File: config.mk
export PLATFORM = ihp-sg13g2
export DESIGN_NAME = vga_sync_monitor
export DESIGN_NICKNAME = d
export VERILOG_FILES = /design/src/rtl/vga_sync_monitor.sv
export SDC_FILE = /design/constraint.sdc
export NUM_CORES = 1
export LEC_CHECK = 0
export ABC_CLOCK_PERIOD_IN_PS = 1600
export BUFFER_PORTS_ARGS = -buffer_cell sg13g2_buf_2
export CELL_PAD_IN_SITES_DETAIL_PLACEMENT = 0
export CELL_PAD_IN_SITES_GLOBAL_PLACEMENT = 1
export CORE_MARGIN = 35
export CORE_UTILIZATION = 30
export DETAILED_ROUTE_END_ITERATION = 8
export MAX_ROUTING_LAYER = Metal4
export PLACE_DENSITY = 0.6
export SKIP_CTS_REPAIR_TIMING = 1
export SYNTH_ARGS = -nofsm -noshare
export SYNTH_HDL_FRONTEND = slang
export SYNTH_SLANG_ARGS = --single-unit
File: constraint.sdc
create_clock -name clk -period 1.6 [get_ports clk]
set_input_delay 0.08 -clock clk [delete_from_list [all_inputs] [get_ports clk]]
set_output_delay 0.08 -clock clk [all_outputs]
set_load 0.02 [all_outputs]
File: src/rtl/vga_sync_monitor.sv
// Receive-side VGA timing checker: measures line/frame geometry from hs_n/vs_n/blank_n,
// recovers active-pixel coordinates, flags sticky timing errors and declares lock.
module vga_sync_monitor #(
  parameter int H_TOTAL     = 800,
  parameter int H_SYNC      = 96,
  parameter int H_ACTIVE    = 640,
  parameter int V_TOTAL     = 525,
  parameter int V_ACTIVE    = 480,
  parameter int LOCK_FRAMES = 2
) (
  input  logic        clk,
  input  logic        reset,
  input  logic        hs_n,
  input  logic        vs_n,
  input  logic        blank_n,
  input  logic        err_clr,
  output logic        locked,
  output logic [10:0] line_len,
  output logic [10:0] frame_lines,
  output logic [9:0]  pix_x,
  output logic [9:0]  pix_y,
  output logic        pix_valid,
  output logic        line_err,
  output logic        frame_err,
  output logic [15:0] frame_cnt
);

  localparam logic [10:0] H_TOTAL_C  = 11'(H_TOTAL);
  localparam logic [10:0] H_SYNC_C   = 11'(H_SYNC);
  localparam logic [10:0] H_ACTIVE_C = 11'(H_ACTIVE);
  localparam logic [10:0] V_TOTAL_C  = 11'(V_TOTAL);
  localparam logic [10:0] V_ACTIVE_C = 11'(V_ACTIVE);
  localparam logic [10:0] H_TMO      = 11'(2 * H_TOTAL);
  localparam logic [10:0] V_TMO_M1   = 11'(2 * V_TOTAL - 1);
  localparam logic [2:0]  LOCK_C     = 3'(LOCK_FRAMES);

  function automatic logic [10:0] sat_inc11(input logic [10:0] v);
    return (v == 11'h7ff) ? v : v + 11'd1;
  endfunction

  function automatic logic [9:0] sat_inc10(input logic [9:0] v);
    return (v == 10'h3ff) ? v : v + 10'd1;
  endfunction

  logic        hs_prev, vs_prev, blank_prev;
  logic [10:0] h_cnt, hs_w, run_cnt, v_cnt, a_cnt;
  logic        h_seen, v_seen, frame_bad;
  logic [2:0]  good_cnt;

  logic        hs_fall, hs_rise, vs_fall, blank_fall, blank_rise;
  logic        h_tmo, h_err, v_tmo, v_mis, frame_good, fe_set;
  logic [10:0] v_close, a_close;
  logic [2:0]  good_next;

  always_comb begin
    hs_fall    = hs_prev & ~hs_n;
    hs_rise    = ~hs_prev & hs_n;
    vs_fall    = vs_prev & ~vs_n;
    blank_fall = blank_prev & ~blank_n;
    blank_rise = ~blank_prev & blank_n;
    h_tmo      = ~hs_fall & (h_cnt == H_TMO);
    // Measurements are only trusted once an hs fall has anchored the line.
    h_err      = h_tmo | (h_seen & ((hs_fall & ((h_cnt + 11'd1) != H_TOTAL_C)) |
                                    (hs_rise & (hs_w != H_SYNC_C)) |
                                    (blank_fall & (run_cnt != H_ACTIVE_C))));
    // Edges coincident with the vs fall belong to the frame being closed.
    v_close    = v_cnt + {10'd0, hs_fall};
    a_close    = a_cnt + {10'd0, blank_fall};
    v_mis      = (v_close != V_TOTAL_C) | (a_close != V_ACTIVE_C);
    frame_good = ~v_mis & ~frame_bad & ~h_err;
    v_tmo      = hs_fall & ~vs_fall & (v_cnt == V_TMO_M1);
    fe_set     = (vs_fall & v_seen & v_mis) | v_tmo;
    good_next  = (good_cnt == LOCK_C) ? LOCK_C : good_cnt + 3'd1;
  end

  always_ff @(posedge clk) begin
    if (reset) begin
      hs_prev     <= 1'b1;
      vs_prev     <= 1'b1;
      blank_prev  <= 1'b0;
      h_cnt       <= '0;
      hs_w        <= '0;
      run_cnt     <= '0;
      v_cnt       <= '0;
      a_cnt       <= '0;
      h_seen      <= 1'b0;
      v_seen      <= 1'b0;
      frame_bad   <= 1'b0;
      good_cnt    <= '0;
      locked      <= 1'b0;
      line_len    <= '0;
      frame_lines <= '0;
      pix_x       <= '0;
      pix_y       <= '0;
      pix_valid   <= 1'b0;
      line_err    <= 1'b0;
      frame_err   <= 1'b0;
      frame_cnt   <= '0;
    end else begin
      hs_prev    <= hs_n;
      vs_prev    <= vs_n;
      blank_prev <= blank_n;

      h_cnt <= hs_fall ? 11'd0 : sat_inc11(h_cnt);
      if (hs_fall)         hs_w <= 11'd1;
      else if (!hs_n)      hs_w <= sat_inc11(hs_w);
      if (blank_rise)      run_cnt <= 11'd1;
      else if (blank_n)    run_cnt <= sat_inc11(run_cnt);

      if (hs_fall && h_seen) line_len <= h_cnt + 11'd1;
      if (h_tmo)             h_seen <= 1'b0;
      else if (hs_fall)      h_seen <= 1'b1;

      if (vs_fall) begin
        v_cnt     <= '0;
        a_cnt     <= '0;
        frame_bad <= 1'b0;
        v_seen    <= 1'b1;
        if (v_seen) begin
          frame_lines <= v_close;
          if (frame_good) begin
            good_cnt  <= good_next;
            frame_cnt <= frame_cnt + 16'd1;
            locked    <= (good_next == LOCK_C);
          end else begin
            good_cnt <= '0;
            locked   <= 1'b0;
          end
        end
      end else begin
        if (hs_fall)    v_cnt <= sat_inc11(v_cnt);
        if (blank_fall) a_cnt <= sat_inc11(a_cnt);
        if (h_err)      frame_bad <= 1'b1;
        if (v_tmo) begin
          v_seen   <= 1'b0;
          good_cnt <= '0;
          locked   <= 1'b0;
        end
      end
      if (h_tmo) locked <= 1'b0;

      // A newly detected error outranks a simultaneous clear.
      if (h_err)        line_err <= 1'b1;
      else if (err_clr) line_err <= 1'b0;
      if (fe_set)       frame_err <= 1'b1;
      else if (err_clr) frame_err <= 1'b0;

      pix_valid <= blank_n;
      if (blank_rise)   pix_x <= '0;
      else if (blank_n) pix_x <= sat_inc10(pix_x);
      if (vs_fall)         pix_y <= '0;
      else if (blank_fall) pix_y <= sat_inc10(pix_y);
    end
  end

endmodule

# Word level (Yosys, flattened, before mapping)
# Cells that the tools add are included.
# classes
bitwise	37
n_addsub	11
n_mux	19
reduce_logical	20
n_eq_ne	20
# ops
op	count
11-bit == test (second input constant)	7
11-bit by 1-bit adder with 11-bit output (second input constant)	5
11-bit by 10-bit != test with 1-bit output (second input constant)	3
11-bit by 1-bit adder with 11-bit output	2
10-bit by 1-bit adder with 10-bit output (second input constant)	2
10-bit == test (second input constant)	2
2-bit AND reduction	10
16-bit by 1-bit adder with 16-bit output (second input constant)	1
1-bit AND	16
1-bit NOT	16
3-bit 2-to-1 mux	5
1-bit 2-to-1 mux	14
11-bit by 7-bit != test with 1-bit output (second input constant)	1
11-bit by 9-bit != test with 1-bit output (second input constant)	1
2-bit nonzero test	4
2-bit OR reduction	4
3-bit by 2-bit == test with 1-bit output (second input constant)	2
2-bit != test (second input constant)	3
1-bit OR	5
3-bit by 1-bit adder with 3-bit output (second input constant)	1
3-bit AND reduction	1
2-bit by 1-bit != test with 1-bit output (second input constant)	1
1-bit logical AND	1
# word_totals
in_bits	6
ff_bits	125
word_cells	129
output_inout_bits	62

# Depth between registers and ports, before layout
# Gate-level depths: netlist of run 1.
# depth
depth_word	12
ltp_mapped	10

# Worst setup path before layout of run 1
# No wires, ideal clock.
# synth_path
path_type	register to register
from	register frame_cnt[1]
to	register frame_cnt[15]
path_buffers	1
setup_time_ps	122
stages_incl_launch_ff	8
synth_period_minus_slack_ps	1450
arrival_time_ps	1328
path_slack_ps	150
required_ps	1478
path_cell_list	dfrbpq_1 and4_1 buf_4 nand4_1 nor3_2 nand4_1 nor4_2 mux2_1
# synth_via
elab_chain_len	1
# synth_lines
item	line	text
start: declaration	25	output logic [15:0] frame_cnt
start signal: assignment	123	frame_cnt <= frame_cnt + 16'd1;
16-bit by 1-bit adder with 16-bit output	123	
# Every way passes these cells.
# A chain may end at the register's enable or synchronous reset.

# Final worst setup path of run 1
# layout_path
from	register hs_w[2]
to	register frame_cnt[1]
# layout_via
elab_chain_len	9
# layout_lines
item	line	text
start: declaration	46	logic [10:0] h_cnt, hs_w, run_cnt, v_cnt, a_cnt;
start signal: assignment	106	else if (!hs_n) hs_w <= sat_inc11(hs_w);
11-bit by 7-bit != test with 1-bit output	64	(hs_rise & (hs_w != H_SYNC_C)) |
1-bit AND	64	
1-bit OR	63	h_err = h_tmo | (h_seen & ((hs_fall & ((h_cnt + 11'd1) != H_TOTAL_C)) |
1-bit OR	64	
1-bit AND	63	
1-bit OR	63	
1-bit NOT	70	frame_good = ~v_mis & ~frame_bad & ~h_err;
1-bit AND	70	
3-bit AND reduction (no line)	--	
# Every way passes these cells.

==> results.yml, run 1 <==
flow_run:
  maxCapViolations: 0
clock_network:
  cts_num_sinks: 125
  cts-root-buf: "sg13g2_buf_8"
  clock_buffers_created_by_tritoncts: 49
  cts_tree: "done"
  cts.htree.levels: 5
  clkLatencyLatePin_ps: 370
  cts-root-to-sink-buffers: 3
  clk_transition_reported_paths_ps: 30
layout:
  area.growth.synth_to_final_pct: 26.6
  multi_input_area_sq_um: 5470
  antenna_cells: 0
  post-route-cell-area_sq_um: 15600
  final_cell_mix: "sg13g2_tiehi (125), sg13g2_dfrbpq_1 (121), sg13g2_nor2_1 (119)"
  layout.core_utilization_pct: 39.2
  final-seq-area_sq_um: 6130
  drive_above_1_share_pct: 14.6
  num-fill-cells: 2566
  layout_commonest_cell: "sg13g2_tiehi"
  layout.nets: 1036
  stdcell_count: 1031
setup_path:
  r2r.worst_path.cells: 8
  critical_path_class: "flop to flop"
  cell_chain_critical_path: "nor4_2 > nand4_1 > a221oi_1 > nand3_1 > buf_8 > buf_1 > nor4_2 > mux2_1"
  critical_path.most_common_cell: "sg13g2_nor4_2"
  crit_path_depth: 8
  timing.rr.end: "frame_cnt[1]$_SDFFE_PP0P_"
  category_of_the_worst_setup_path_launch_point: "flop"
  stage_delay_of_the_slowest_cell_on_the_critical_path_ps: 220
  timing.critical_path.fanout_max: 7
  timing.critical_path.required_ps: 1850
  rrSetupSlack_ps: 100
  crit_start: "hs_w[2]$_SDFFE_PP0P_"
  timing.critical_path.to_type: "flop"
  worst-endpoint-arrival_ps: 1750
  crit_path_end: "frame_cnt[1]$_SDFFE_PP0P_"
  cp.buffers_inverters: 2
  critical_path.slowest_cell: "sg13g2_a221oi_1"
  cpLargestDelayFamily: "simple AND/OR/NAND/NOR gates"
  worstReg2RegStart: "hs_w[2]$_SDFFE_PP0P_"
timing:
  max_freq_ghz: 0.668
  finalHoldViolCount: 0
  final.min_clock_period_ps: 1500
  maxSlewHeadroom_pct: 86.7
  slew_of_the_pin_with_the_lowest_slew_margin_ps: 333
  fin_hold_ws_ps: 41.5
  finalSetupViolCount: 0
  setup-tns-final_ps: 0
  worst_slack_ps: 103
  fin_crit_sh_pct: 93.6
  fin_worst_skew_ps: 6.12
  drv_fanout: 1
  timing_max_transition_violations_final: 0
logic_synthesis:
  synth.yosys.seq_area_share_pct: 49.6
  post_syn_instances: 740
  compound_cell_area_share_of_the_yosys_netlist_pct: 5.29
  post_synth_xor_area_fraction_pct: 7.53
  netlist.area_leader.share_pct: 49.6
  synth_comb_area_leader: "simple AND/OR/NAND/NOR gates"
  synth.area.top_cells: "sg13g2_dfrbpq_1 (50%), sg13g2_nor2_1 (7.0%), sg13g2_xor2_1 (4.7%)"
  netlist_area_sq_um: 12300
  yosys.cell_types.count: 38
  synth.largest_area_cell: "sg13g2_dfrbpq_1"
  syn_area_per_cell_sq_um: 16.7
  post_synthesis_share_of_cell_area_spent_on_and_or_nand_and_nor_gates_pct: 28.7
  post_synth_mux_area_share_pct: 2.51
  yosys_warnings: 1
  ys_seq_elements: 125
place:
  post_placement_cell_count: 961
  preCtsSetupSlack_ps: 55.9
  place_hpwl_microns: 18400
  post_dp_cell_area_sq_um: 13800
  gpl.final_weighted_congestion: 0.616
  placement.io_buffers: 67
route:
  drcViolationCount: 0
  routed_wl_microns: 23700
  post_detailed_route_via_to_cell_ratio: 5.21
  drt_first_iter_violations: 195
  final_routed_wire_length_divided_by_cell_count_microns: 23.0
  route.vias.total: 5373
  detailedRoute.firstPassIterationCount: 4
  drt.antenna.violating_nets: 0
floorplanning:
  chipHeight_microns: 273
  core_region_area_sq_um: 39800
  number_of_top_level_design_ports: 68
  dieArea_sq_um: 74400
  die_w_microns: 273
  tapCellCount: 0
  core.rowCount: 52
  initial_core_util_pct: 31.0
power:
  fin_total_pwr_mw: 8.72
  ir_drop_mv: 8.75
  power_density_nw_per_um2: 558
  static_leakage_nw: 1580
min_path:
  worst_hold_path_type: "input pin to flop"
global_route:
  grt_util_all_layers_pct: 5.95
  grt_start_max_net_pins: 17
  wire_length_of_the_first_global_routing_pass_microns: 36900
  grt_pass1_vias: 5717
  remaining_overflow_grt: 0
  antenna_violations_before_repair: 0
status:
  violations: "max-fanout violations"
  run_status: "complete, but fails checks"
-- worst min path at each step --
| stage | cells after the start | slack [ps] | to | start |
|---|---|---|---|---|
| floorplan | 1 | 190 | vs_prev$_SDFF_PP1_ | vs_n |
| global placement | 2 | 280 | vs_prev$_SDFF_PP1_ | vs_n |
| detailed placement | 2 | 290 | frame_bad$_SDFFE_PP0P_ | frame_bad$_SDFFE_PP0P_ |
| CTS | 2 | -110 | vs_prev$_SDFF_PP1_ | vs_n |
| global route | 4 | 40 | hs_w[8]$_SDFFE_PP0P_ | hs_n |
| finish | 4 | 40 | hs_w[8]$_SDFFE_PP0P_ | hs_n |
-- worst reg2reg max path, stage by stage, from the launching register on --
cell,delay (ps)
sg13g2_dfrbpq_1,180
sg13g2_nor4_2,140
sg13g2_nand4_1,160
sg13g2_a221oi_1,220
sg13g2_nand3_1,140
sg13g2_buf_8,130
sg13g2_buf_1,80
sg13g2_nor4_2,140
sg13g2_mux2_1,180
-- state kept, by name, summed over array words and instances, names as in the netlist --
register	count
frame_err	1
good_cnt	3
frame_cnt	16
h_seen	1
locked	1
vs_prev	1
h_cnt	11
pix_y	10
v_cnt	11
a_cnt	11
line_len	11
frame_bad	1
hs_w	11
line_err	1
hs_prev	1
frame_lines	11
run_cnt	11
pix_x	10
blank_prev	1
v_seen	1
-- power breakdown --
group | internal [mW] | switching, mW
Combinational | 0.0862 | 0.175
Clock | 2.96 | 1.19
Sequential | 4.29 | 0.0214
Total | 7.33 | 1.39
-- cell families after synthesis --
group	Yosys count
simple gates	387
flops	125
buf+inv	76
compound gates	70
xor+xnor	64
mux	17
other cells	1
-- final cells by class --
class / instances / area share (%)
inverters: 27 / 0.952
clock inverters: 3 / 0.105
tie cells: 125 / 5.81
repair buffers: 164 / 9.24
clock buffers: 49 / 9.63
multi-input cells: 538 / 35.0
flip-flops and latches: 125 / 39.2
-- Yosys cell counts --
library cell	n
sg13g2_nand2_1	57
sg13g2_buf_16	1
sg13g2_nor2_1	119
sg13g2_nand4_1	33
sg13g2_inv_2	1
sg13g2_dfrbpq_1	125
sg13g2_xor2_1	40
sg13g2_o21ai_1	15
sg13g2_a221oi_1	1
sg13g2_and4_1	10
sg13g2_mux2_1	16
sg13g2_nor2b_2	1
sg13g2_nor2_2	1
sg13g2_or4_1	1
sg13g2_buf_8	9
sg13g2_a21oi_1	50
sg13g2_a21o_1	3
sg13g2_nand2b_1	13
sg13g2_and2_1	19
sg13g2_nand2_2	2
sg13g2_buf_4	9
sg13g2_nor3_1	34
sg13g2_and3_1	5
sg13g2_dlygate4sd2_1	1
sg13g2_buf_2	9
sg13g2_mux2_2	1
sg13g2_buf_1	20
sg13g2_nor4_2	11
sg13g2_nor3_2	3
sg13g2_or2_1	9
sg13g2_nand3_1	31
sg13g2_xnor2_1	24
sg13g2_nor4_1	16
sg13g2_tiehi	1
sg13g2_nand3b_1	3
sg13g2_inv_1	26
sg13g2_a22oi_1	1
sg13g2_nor2b_1	19
-- layer usage --
metal	up-vias	wire length, microns	global-route usage, %
Metal5	-	0	-
Metal4	0	215	0.0863
Metal3	33	10200	6.88
Metal2	2277	13300	10.7
Metal1	3063	-	-
No activity file was read; power rests on OpenSTA's default activity.
==> run 2: changes to the inputs <==
Settings changed: PLACE_DENSITY 0.6 to 0.66.
==> run 2 against run 1 <==
Register-to-register slack got worse by 40 ps; critical path depth shrank 1; sequential power barely moved; power about the same; combinational power barely moved; highest routed layer unchanged; utilization fell by 0.12 points; die area is the same; clock power about the same; critical endpoint is now frame_cnt[14]$_SDFFE_PP0P_; the run still ends with max-fanout violations unresolved; maximum frequency fell by 2.6%.
==> results.yml, run 2 (synthesized netlist as in run 1, its figures left out) <==
timing:
  fin_crit_sh_pct: 96.1
  finalHoldViolCount: 0
  maxSlewHeadroom_pct: 87.1
  grt_setup_unrepaired: "true"
  drv_fanout: 1
  finalSetupViolCount: 0
  slew_of_the_pin_with_the_lowest_slew_margin_ps: 322
  fin_worst_skew_ps: 8.72
  final.min_clock_period_ps: 1540
  max_freq_ghz: 0.651
  timing_max_transition_violations_final: 0
place:
  placement.io_buffers: 67
  gpl.final_weighted_congestion: 0.598
  post_dp_cell_area_sq_um: 13800
  place_hpwl_microns: 18700
setup_path:
  crit_start: "a_cnt[8]$_SDFFE_PP0P_"
  category_of_the_worst_setup_path_launch_point: "flop"
  timing.critical_path.required_ps: 1850
  timing.critical_path.fanout_max: 7
  worstReg2RegStart: "a_cnt[8]$_SDFFE_PP0P_"
  timing.critical_path.to_type: "flop"
  critical_path_class: "flop to flop"
  worst-endpoint-arrival_ps: 1780
route:
  post_detailed_route_via_to_cell_ratio: 5.35
  detailedRoute.firstPassIterationCount: 4
  drt_first_iter_violations: 186
  drcViolationCount: 0
  routed_wl_microns: 23900
  final_routed_wire_length_divided_by_cell_count_microns: 23.2
  route.vias.total: 5500
  drt.antenna.violating_nets: 0
clock_network:
  cts-root-to-sink-buffers: 3
  cts_tree: "done"
  cts-root-buf: "sg13g2_buf_8"
  clkLatencyLatePin_ps: 370
  cts.htree.levels: 5
  clk_transition_reported_paths_ps: 20
  cts_num_sinks: 125
  clock_buffers_created_by_tritoncts: 49
status:
  run_status: "complete, but fails checks"
  violations: "max-fanout violations"
power:
  power_density_nw_per_um2: 559
  ir_drop_mv: 18.3
  power_frac_comb_pct: 3.0
  static_leakage_nw: 1580
  p_sw_mw: 1.38
  clockPowerShare_pct: 47.6
  seq_power_share_pct: 49.4
  power_switching_share_pct: 15.8
  internal_power_mw: 7.33
global_route:
  antenna_violations_before_repair: 0
  grt_util_all_layers_pct: 6.03
  grt_start_max_net_pins: 17
  wire_length_of_the_first_global_routing_pass_microns: 37800
  grt_pass1_vias: 5808
  remaining_overflow_grt: 0
layout:
  layout.nets: 1033
  antenna_cells: 0
  drive_above_1_share_pct: 15.1
  area.growth.synth_to_final_pct: 26.2
  layout.core_utilization_pct: 39.1
  top_register: "frame_cnt"
  layout_commonest_cell: "sg13g2_tiehi"
  largest_register_ff_count: 16
  final_cell_mix: "sg13g2_tiehi (125), sg13g2_dfrbpq_1 (121), sg13g2_nor2_1 (118)"
  post-route-cell-area_sq_um: 15600
floorplanning:
  core_region_area_sq_um: 39800
  dieArea_sq_um: 74400
  number_of_top_level_design_ports: 68
  chipHeight_microns: 273
  initial_core_util_pct: 31.0
  tapCellCount: 0
  core.rowCount: 52
  die_w_microns: 273
flow_run:
  maxCapViolations: 0
min_path:
  hp-start: "reset"
  worst_hold_path_type: "input pin to flop"
[run 2: changes by cell type in the layout (fill, tap and decap cells not counted), sizes merged]
cell and change:
dlygate4sd3 -1, buf -2
[run 2: per-stage QoR]
step / std cells / setup WS [ps] / setup TNS [ps] / power (mW) / hold slack [ps]
floorplan: 864 / 150 / 0 / 4.52 / 189
global placement: 960 / 53.6 / 0 / 4.59 / 284
detailed placement: 960 / 3.49 / 0 / 4.59 / 286
CTS: 1012 / 2.10 / 0 / 8.79 / -123
global route: 1028 / -72.0 / -311 / 9.00 / 28.9
finish: 1028 / 62.8 / 0 / 8.71 / 33.8
[run 2: layout make-up]
type	count	area (sq um)
clock buffer	49	1500
clock inverter	3	16.3
fill	2536	24200
inverter	27	149
multi-input combinational	538	5470
sequential	125	6130
tie	125	907
timing repair buffer	161	1400
[run 2: power by group through the flow]
| stage | registers (mW) | logic [mW] | clock network [mW] |
|---|---|---|---|
| 2_1_floorplan | 4.34 | 0.172 | 0 |
| 3_3_place_gp | 4.34 | 0.251 | 0 |
| 3_5_place_dp | 4.34 | 0.251 | 0 |
| 4_1_cts | 4.31 | 0.252 | 4.23 |
| 5_1_grt | 4.31 | 0.300 | 4.39 |
| 6_report | 4.31 | 0.263 | 4.15 |
[run 2: worst paths after layout]
check | end | slack [ps] | depth (start not counted)
max | frame_cnt[14]$_SDFFE_PP0P_ | 60 | 7
min | good_cnt[0]$_SDFFE_PP0P_ | 30 | 4
min reg2reg | line_len[10]$_SDFFE_PP0P_ | 300 | 2
max reg2reg | frame_cnt[14]$_SDFFE_PP0P_ | 60 | 7
[run 2: worst max-delay path, stage by stage, from the launching register on]
cell and delay, ps:
sg13g2_dfrbpq_1 220, sg13g2_inv_1 60, sg13g2_nor4_1 140, sg13g2_a21oi_1 150
sg13g2_or4_2 370, sg13g2_buf_8 130, sg13g2_nor4_2 160, sg13g2_mux2_1 180
[run 2: routing by layer]
layer   routed length, microns  global-route usage (%)
Metal2                   13900                    11.3
Metal3                    9730                    6.57
Metal4                     241                  0.0633
Metal5                       0                       -
